===== config.mk =====
export PLATFORM = ihp-sg13g2
export DESIGN_NAME = port_rx_ctl
export DESIGN_NICKNAME = d
export VERILOG_FILES = /design/src/rtl/port_rx_ctl.sv
export SDC_FILE = /design/constraint.sdc
export NUM_CORES = 1
export LEC_CHECK = 0
export BUFFER_PORTS_ARGS = -buffer_cell sg13g2_buf_2
export CAP_MARGIN = 15
export CORE_MARGIN = 24
export CORE_UTILIZATION = 40
export DETAILED_ROUTE_END_ITERATION = 8
export PLACE_DENSITY_LB_ADDON = 0.3
export SKIP_CTS_REPAIR_TIMING = 1
export SLEW_MARGIN = 15
export SYNTH_ARGS = -nofsm -noshare
export SYNTH_HDL_FRONTEND = slang
export SYNTH_SLANG_ARGS = --single-unit
export TNS_END_PERCENT = 50

===== constraint.sdc =====
create_clock -name cp -period 1.4 [get_ports cp]
set_input_delay 0.14 -clock cp [delete_from_list [all_inputs] [get_ports cp]]
set_output_delay 0.14 -clock cp [all_outputs]
set_load 0.01 [all_outputs]

===== src/rtl/port_rx_ctl.sv =====
// Receive-side controller for a handshaked bidirectional port: synchronizes the
// port "R full" flag, strobes the B-side bus into a small FWFT FIFO, then clears the flag.
module port_rx_ctl #(
    parameter int unsigned WIDTH = 8,
    parameter int unsigned DEPTH = 4,
    parameter int unsigned AW    = 2
) (
    input  logic             cp,
    input  logic             clr_,
    input  logic             fr,
    input  logic [WIDTH-1:0] d,
    input  logic             rd,
    output logic             oeb_,
    output logic             clrr,
    output logic [WIDTH-1:0] q,
    output logic             empty,
    output logic             full,
    output logic [AW:0]      count,
    output logic             uflow
);

    localparam int unsigned CW       = AW + 1;
    localparam int unsigned CLRR_BIT = 0;
    localparam int unsigned OEB_BIT  = 1;

    // Encoding carries oeb_ (bit 1) and clrr (bit 0) directly so both are glitch-free flop outputs.
    typedef enum logic [2:0] {
        IDLE    = 3'b010,
        ENABLE  = 3'b000,
        CAPTURE = 3'b100,
        CLEAR   = 3'b011,
        WAIT    = 3'b110
    } state_t;

    state_t           state;
    state_t           state_nxt;
    logic             fr_m;
    logic             fr_s;
    logic [AW-1:0]    wr_ptr;
    logic [AW-1:0]    rd_ptr;
    logic [WIDTH-1:0] mem [DEPTH];
    logic             push_c;
    logic             pop_c;

    // Two-flop synchronizer for the asynchronous port flag.
    always_ff @(posedge cp) begin
        if (!clr_) begin
            fr_m <= 1'b0;
            fr_s <= 1'b0;
        end else begin
            fr_m <= fr;
            fr_s <= fr_m;
        end
    end

    always_ff @(posedge cp) begin
        if (!clr_) begin
            state <= IDLE;
        end else begin
            state <= state_nxt;
        end
    end

    // Stay in WAIT until the flag drops so one port word is never captured twice.
    always_comb begin
        state_nxt = state;
        push_c    = 1'b0;
        unique case (state)
            IDLE:    if (fr_s && !full) state_nxt = ENABLE;
            ENABLE:  state_nxt = CAPTURE;
            CAPTURE: begin
                state_nxt = CLEAR;
                push_c    = 1'b1;
            end
            CLEAR:   state_nxt = WAIT;
            WAIT:    if (!fr_s) state_nxt = IDLE;
            default: state_nxt = IDLE;
        endcase
    end

    assign oeb_  = state[OEB_BIT];
    assign clrr  = state[CLRR_BIT];
    assign pop_c = rd && !empty;

    // Pointer, occupancy and underflow bookkeeping.
    always_ff @(posedge cp) begin
        if (!clr_) begin
            wr_ptr <= '0;
            rd_ptr <= '0;
            count  <= '0;
            uflow  <= 1'b0;
        end else begin
            if (push_c) wr_ptr <= wr_ptr + AW'(1);
            if (pop_c)  rd_ptr <= rd_ptr + AW'(1);
            unique case ({push_c, pop_c})
                2'b10:   count <= count + CW'(1);
                2'b01:   count <= count - CW'(1);
                default: count <= count;
            endcase
            if (rd && empty) uflow <= 1'b1;
        end
    end

    // Storage is not reset; a reset during CAPTURE suppresses the write.
    always_ff @(posedge cp) begin
        if (clr_ && push_c) begin
            mem[wr_ptr] <= d;
        end
    end

    assign empty = (count == CW'(0));
    assign full  = (count == CW'(DEPTH));
    assign q     = empty ? '0 : mem[rd_ptr];

endmodule


==> results.md, run 1 <==
* CP delay by family, top: simple AND/OR/NAND/NOR gates
* Worst hold path type: in2reg
* Status: completed
* Bufs on Longest Clock Path at 2
* Die area at 21,700 sq um
* Sink Count at 47
* Initial Util at 0.421
* Crit Path Class: reg2out
* # IOs at 28
* Mapped Cells at 164
* Routed Antenna Nets at 0
* Metal3 routed WL at 2810 um
* Endpoint class of the critical path: primary output
* Cts bufs inserted at 9
* FF+latch count, synth at 47
* YS warnings at 1
* Synth top area share at 0.585
* Clk_skew at 0.00342 ns
* Number of tapcells at 0
* Vias in the first global route at 1,491
* Row Count at 25
* Largest net degree at the start of global routing at 9
* Global-route wire length before repair at 10,100 um
* Sequential cell area fraction in the yosys report at 0.585
* Pins Over Slew Limit at 0
* CTS tree: built
* Detailed Route WL at 6110 um
* Number of port buffers at 27
* Worst skew pair latency at 0.23 ns
* Setup-failing EPs final at 0
* Max VDD drop at 0.00388 V
* Slowest-stage cell, CP: dfrbpq_1
* Syn avg cell area at 24.0 sq um
* Number of H-tree levels at 3
* Crit path largest cell delay at 0.25 ns
* Synth Flop Type: dfrbpq_1
* Via Count at 1,336
* Fraction of layout cells with a size suffix above 1 at 0.185
* GP Congestion at 0.485
* P_leak at 309 nW
* Wire length on Metal4 at 46 um
* DRT Pass-1 Iters at 4
* Height of the die at 147 um
* Metal2 wire length at 3260 um
* Area delta synth->final at 18.5%
* Buf/Inv on CP at 2
* CORE AREA at 9340 sq um
* Final hold violations at 0
* Crit path DAT at 1.10 ns
* # nets final at 262
* Total GRT Usage at 0.0423
* Critical Path RT at 1.26 ns
* ANT cells at 0
* Fmax at 806 MHz
* Initial antenna violation count at 0
* Max-Cap Viols at 0
* Main combinational cell family by area after synthesis: multiplexers
* Final core occ at 0.499
* Synth unique cells at 28
* Setup TNS at 0 ns
* RSZ-0062 raised after global routing: no
* Die width at 147 um
* Period Utilization, post-route at 0.886
* Synth top area cells: dfrbpq_1, mux2_1, mux4_1
* Avg WL per Cell at 24.6 um
* Total grt overflow at 0
* Vias per inst at 5.37
* PD cells at 527 nW/um^2
* Pins over their fanout limit at 0
* 1st-iter DRT viols at 70
* Residual DRC count at 0
* Slew at the pin closest to its max-slew limit at 0.297 ns
* Xor-xnor portion of the synthesized cell area at 0.0185
* Cell taking the most area after synthesis: dfrbpq_1
* Compound-Gate Fraction of Synth Area at 0.0281
* Worst-path maximum fanout at 7
* Slew headroom at 0.881
* Non-Filler Instances at 249
* Crit start category: flop
* Most frequent cells in the layout: dfrbpq_1, tiehi, mux2_1
* Area fraction in and, or, nand and nor cells after synthesis at 0.115
* Mux cell area share after synthesis at 0.230
* Post-DP HPWL at 4610 um
* Cell Area, Synth at 3930 sq um
* Clk slew on worst S/H paths at 0.05 ns
* Cells along the critical path: or3_1 > buf_1 > and2_1 > buf_2
* Min cycle time layout at 1.24 ns
* CTS root buffer: buf_4
* Placed Cells at 239
state kept, by name, indices dropped and copies added (netlist names), named ones only:
register  count
count         3
fr_m          1
fr_s          1
mem          32
rd_ptr        2
state         3
uflow         1
wr_ptr        2
path summary, 6_finish.rpt:
path                                from   endpoint  slack (ns)  depth (start not counted)
worst min-delay path                  fr       fr_m        0.06                          2
worst min register to register      fr_m       fr_s        0.26                          1
worst max register to register  state[2]  mem[3][3]        0.21                          4
worst max-delay path            count[0]       q[3]        0.16                          4
layout make-up:
class,count,area [sq um]
clock buffers,9,131
clock inverters,1,5.44
fillers,537,4680
inverters,6,32.7
multi-input cells,104,1540
flip-flops and latches,47,2300
tie cells,47,341
repair buffers,35,310
cells in the mapped netlist, types with 3 or more instances:
cell	instances
dfrbpq_1	47
a21oi_1	6
nor3_1	3
mux2_1	33
o21ai_1	5
xnor2_1	3
and2_1	12
nand3_1	4
inv_1	6
mux4_1	8
buf_1	5
nand2_1	3
nor2_1	8
metal layers:
metal	global-route usage	share of wire	vias up
Metal5	0	0	-
Metal4	0	0.0075	0
Metal3	0.0674	0.46	7
Metal2	0.106	0.53	577
Metal1	-	-	752
report_power, final:
group / switching (mW) / internal [mW] / total (mW)
registers: 0.00999 / 1.84 / 1.85
clock network: 0.282 / 0.238 / 0.520
logic: 0.0431 / 0.0443 / 0.0874
total: 0.335 / 2.12 / 2.46
stage by stage:
| stage | setup WS [ns] | hold WS, ns | area, sq um | power [mW] |
|---|---|---|---|---|
| 2_1_floorplan | 0.299 | 0.227 | 4270 | 1.93 |
| 5_1_grt | 0.0174 | 0.0408 | 4660 | 2.53 |
| 3_3_place_gp | 0.254 | 0.251 | 4530 | 1.96 |
| 4_1_cts | 0.117 | 0.0576 | 4660 | 2.47 |
| 3_5_place_dp | 0.224 | 0.254 | 4530 | 1.96 |
| 6_report | 0.159 | 0.0642 | 4660 | 2.46 |
logic make-up after synthesis:
logic type             Yosys count
buffers and inverters           12
AND/OR/NAND/NOR                 46
XOR/XNOR                         5
AO/OA/AOI/OAI                   12
multiplexers                    41
other                            1
flip-flops                      47
Note: power is estimated with default switching activity, not from simulation.
==> inputs of run 2 (changes only) <==
==> constraint.sdc (replaced) <==
create_clock -name cp -period 1.6 [get_ports cp]
set_input_delay 0.16 -clock cp [delete_from_list [all_inputs] [get_ports cp]]
set_output_delay 0.16 -clock cp [all_outputs]
set_load 0.01 [all_outputs]
==> run 2 against run 1 <==
Combinational power fell by 14%; routed wire length fell by 2.2%; worst hold slack improved by 0.017 ns; critical path type unchanged; largest power group unchanged; highest routed layer unchanged.
==> results.md, run 2 (same netlist as run 1, synthesis figures left out) <==
* Residual DRC count at 0 (unchanged)
* Buf/Inv on CP at 1 (-1)
* P_leak at 311 nW (+0.58%)
* Reg power frac at 0.753 (about the same)
* Largest register FFs at 32 (unchanged)
* Max-Cap Viols at 0 (unchanged)
* Number of tapcells at 0 (unchanged)
* Initial Util at 0.421 (unchanged)
* Final hold violations at 0 (unchanged)
* Row Count at 25 (unchanged)
* Height of the die at 147 um (unchanged)
* Bufs on Longest Clock Path at 2 (unchanged)
* Reg2reg path depth at 4 (unchanged)
* Critical Path RT at 1.44 ns (+0.18 ns)
* Switching portion of total power at 0.136 (-0.000268)
* Largest net degree at the start of global routing at 9 (unchanged)
* Vias in the first global route at 1,461 (-2.0%)
* Number of port buffers at 27 (unchanged)
* Total grt overflow at 0 (unchanged)
* Levels on crit path at 3 (-1)
* ANT cells at 0 (unchanged)
* Min cycle time layout at 1.32 ns
* Fmax at 757 MHz
* Crit path DAT at 1.16 ns (+0.06 ns)
* Placed Cells at 237 (-0.84%)
* Area delta synth->final at 18.0%
* Status: completed
* Crit Reg-Reg Endpoint: mem[1][7]
* Pint at 1.86 mW (-13%)
* Total power at 2.15 mW (-13%)
* Vias per inst at 5.30 (-1.3%)
* Worst-path maximum fanout at 8 (+1)
* # IOs at 28 (unchanged)
* Setup-failing EPs final at 0 (unchanged)
* Crit path largest cell delay at 0.44 ns (+0.19 ns)
* Sink Count at 47 (unchanged)
* Comb pwr share at 0.035 (about the same)
* Most flops, register: mem
* Pins Over Slew Limit at 0 (unchanged)
* Reg2Reg Launch Point: state[2]
* CTS root buffer: buf_4
* CP delay by family, top: flip-flops
* Finished layout cell area at 4640 sq um (-0.47%)
* PD cells at 463 nW/um^2 (-12%)
* Clock Power Share at 0.212 (about the same)
* Die area at 21,700 sq um (unchanged)
* GP Congestion at 0.487 (+0.37%)
* Most frequent cells in the layout: dfrbpq_1, tiehi, mux2_1
* CORE AREA at 9340 sq um (unchanged)
* Clk_skew at 0.00356 ns (+0.000136 ns)
* CTS tree: built
* Avg WL per Cell at 24.2 um (-1.4%)
* Slowest-stage cell, CP: dfrbpq_1
* Period Utilization, post-route at 0.826
* Slew headroom at 0.841 (-0.0403)
* Initial antenna violation count at 0 (unchanged)
* DRT Pass-1 Iters at 4 (unchanged)
* Pins over their fanout limit at 0 (unchanged)
* Worst slack, placed at 0.332 ns (+0.108 ns)
* Post-DP HPWL at 4420 um (-4.1%)
* Non-Filler Instances at 247 (-0.80%)
* Final core occ at 0.497 (-0.00233)
* RSZ-0062 raised after global routing: no
* Via Count at 1,308 (-2.1%)
* Worst hold path type: in2reg
* Crit Path Class: reg2out
* Setup ws final at 0.279 ns (+0.119 ns)
* Reg2reg setup slack at 0.33 ns (+0.12 ns)
* Number of H-tree levels at 3 (unchanged)
* Clk slew on worst S/H paths at 0.04 ns (about the same)
* # nets final at 260 (-0.76%)
* Cts bufs inserted at 9 (unchanged)
* Post-DP Area at 4510 sq um (-0.48%)
* Regs by FF count: mem x32, count x3, state x3
* HP Start: fr
* Final Hold Slack at 0.0812 ns (+0.0170 ns)
* Worst Hold Depth at 2 (unchanged)
* Routed Antenna Nets at 0 (unchanged)
* Die width at 147 um (unchanged)
* Global-route wire length before repair at 9580 um (-5.0%)
* Max VDD drop at 0.00396 V (+2.1%)
* Endpoint class of the critical path: primary output
* Cells along the critical path: mux4_1 > and2_1 > buf_2
* Worst skew pair latency at 0.23 ns (about the same)
* Total GRT Usage at 0.0411 (-0.00129)
* Fraction of layout cells with a size suffix above 1 at 0.170 (-0.0147)
* 1st-iter DRT viols at 60 (-14%)
* Crit start category: flop
* Sw Pwr at 0.292 mW (-13%)
* Detailed Route WL at 5980 um (-2.2%)
* Worst Hold Path EP: fr_m
* Setup TNS at 0 ns (unchanged)
* Slew at the pin closest to its max-slew limit at 0.398 ns (+0.101 ns)
run 2: cell count changes in the layout (fill, tap and decap cells not counted):
cell,previous run,this run
buf_2,31,27
buf_1,4,6
run 2: routing by layer:
layer   GRT usage  routed length, um
Metal3     0.0675               2770
Metal4          0                 40
Metal5          0                  0
Metal2      0.100               3170
run 2: cell type report:
type | count | area (sq um)
inverter | 6 | 32.7
timing repair buffer | 33 | 288
clock buffer | 9 | 131
tie | 47 | 341
fill | 528 | 4700
sequential | 47 | 2300
clock inverter | 1 | 5.44
multi-input combinational | 104 | 1540
run 2: power by group through the flow:
stage | combinational (mW) | clock [mW] | sequential [mW]
after CTS | 0.0747 | 0.477 | 1.62
after floorplan | 0.0504 | 0 | 1.64
final | 0.0753 | 0.455 | 1.62
after global placement | 0.0739 | 0 | 1.64
after global routing | 0.0853 | 0.523 | 1.62
after detailed placement | 0.0741 | 0 | 1.64
run 2: worst max-delay path by stage:
stage,to,slack [ns],start
2_1_floorplan,mem[0][0],0.50,state[2]
3_3_place_gp,mem[1][7],0.38,state[2]
3_5_place_dp,mem[1][7],0.33,state[2]
4_1_cts,q[0],0.23,flop
5_1_grt,q[6],0.15,count[0]
6_report,q[0],0.28,flop
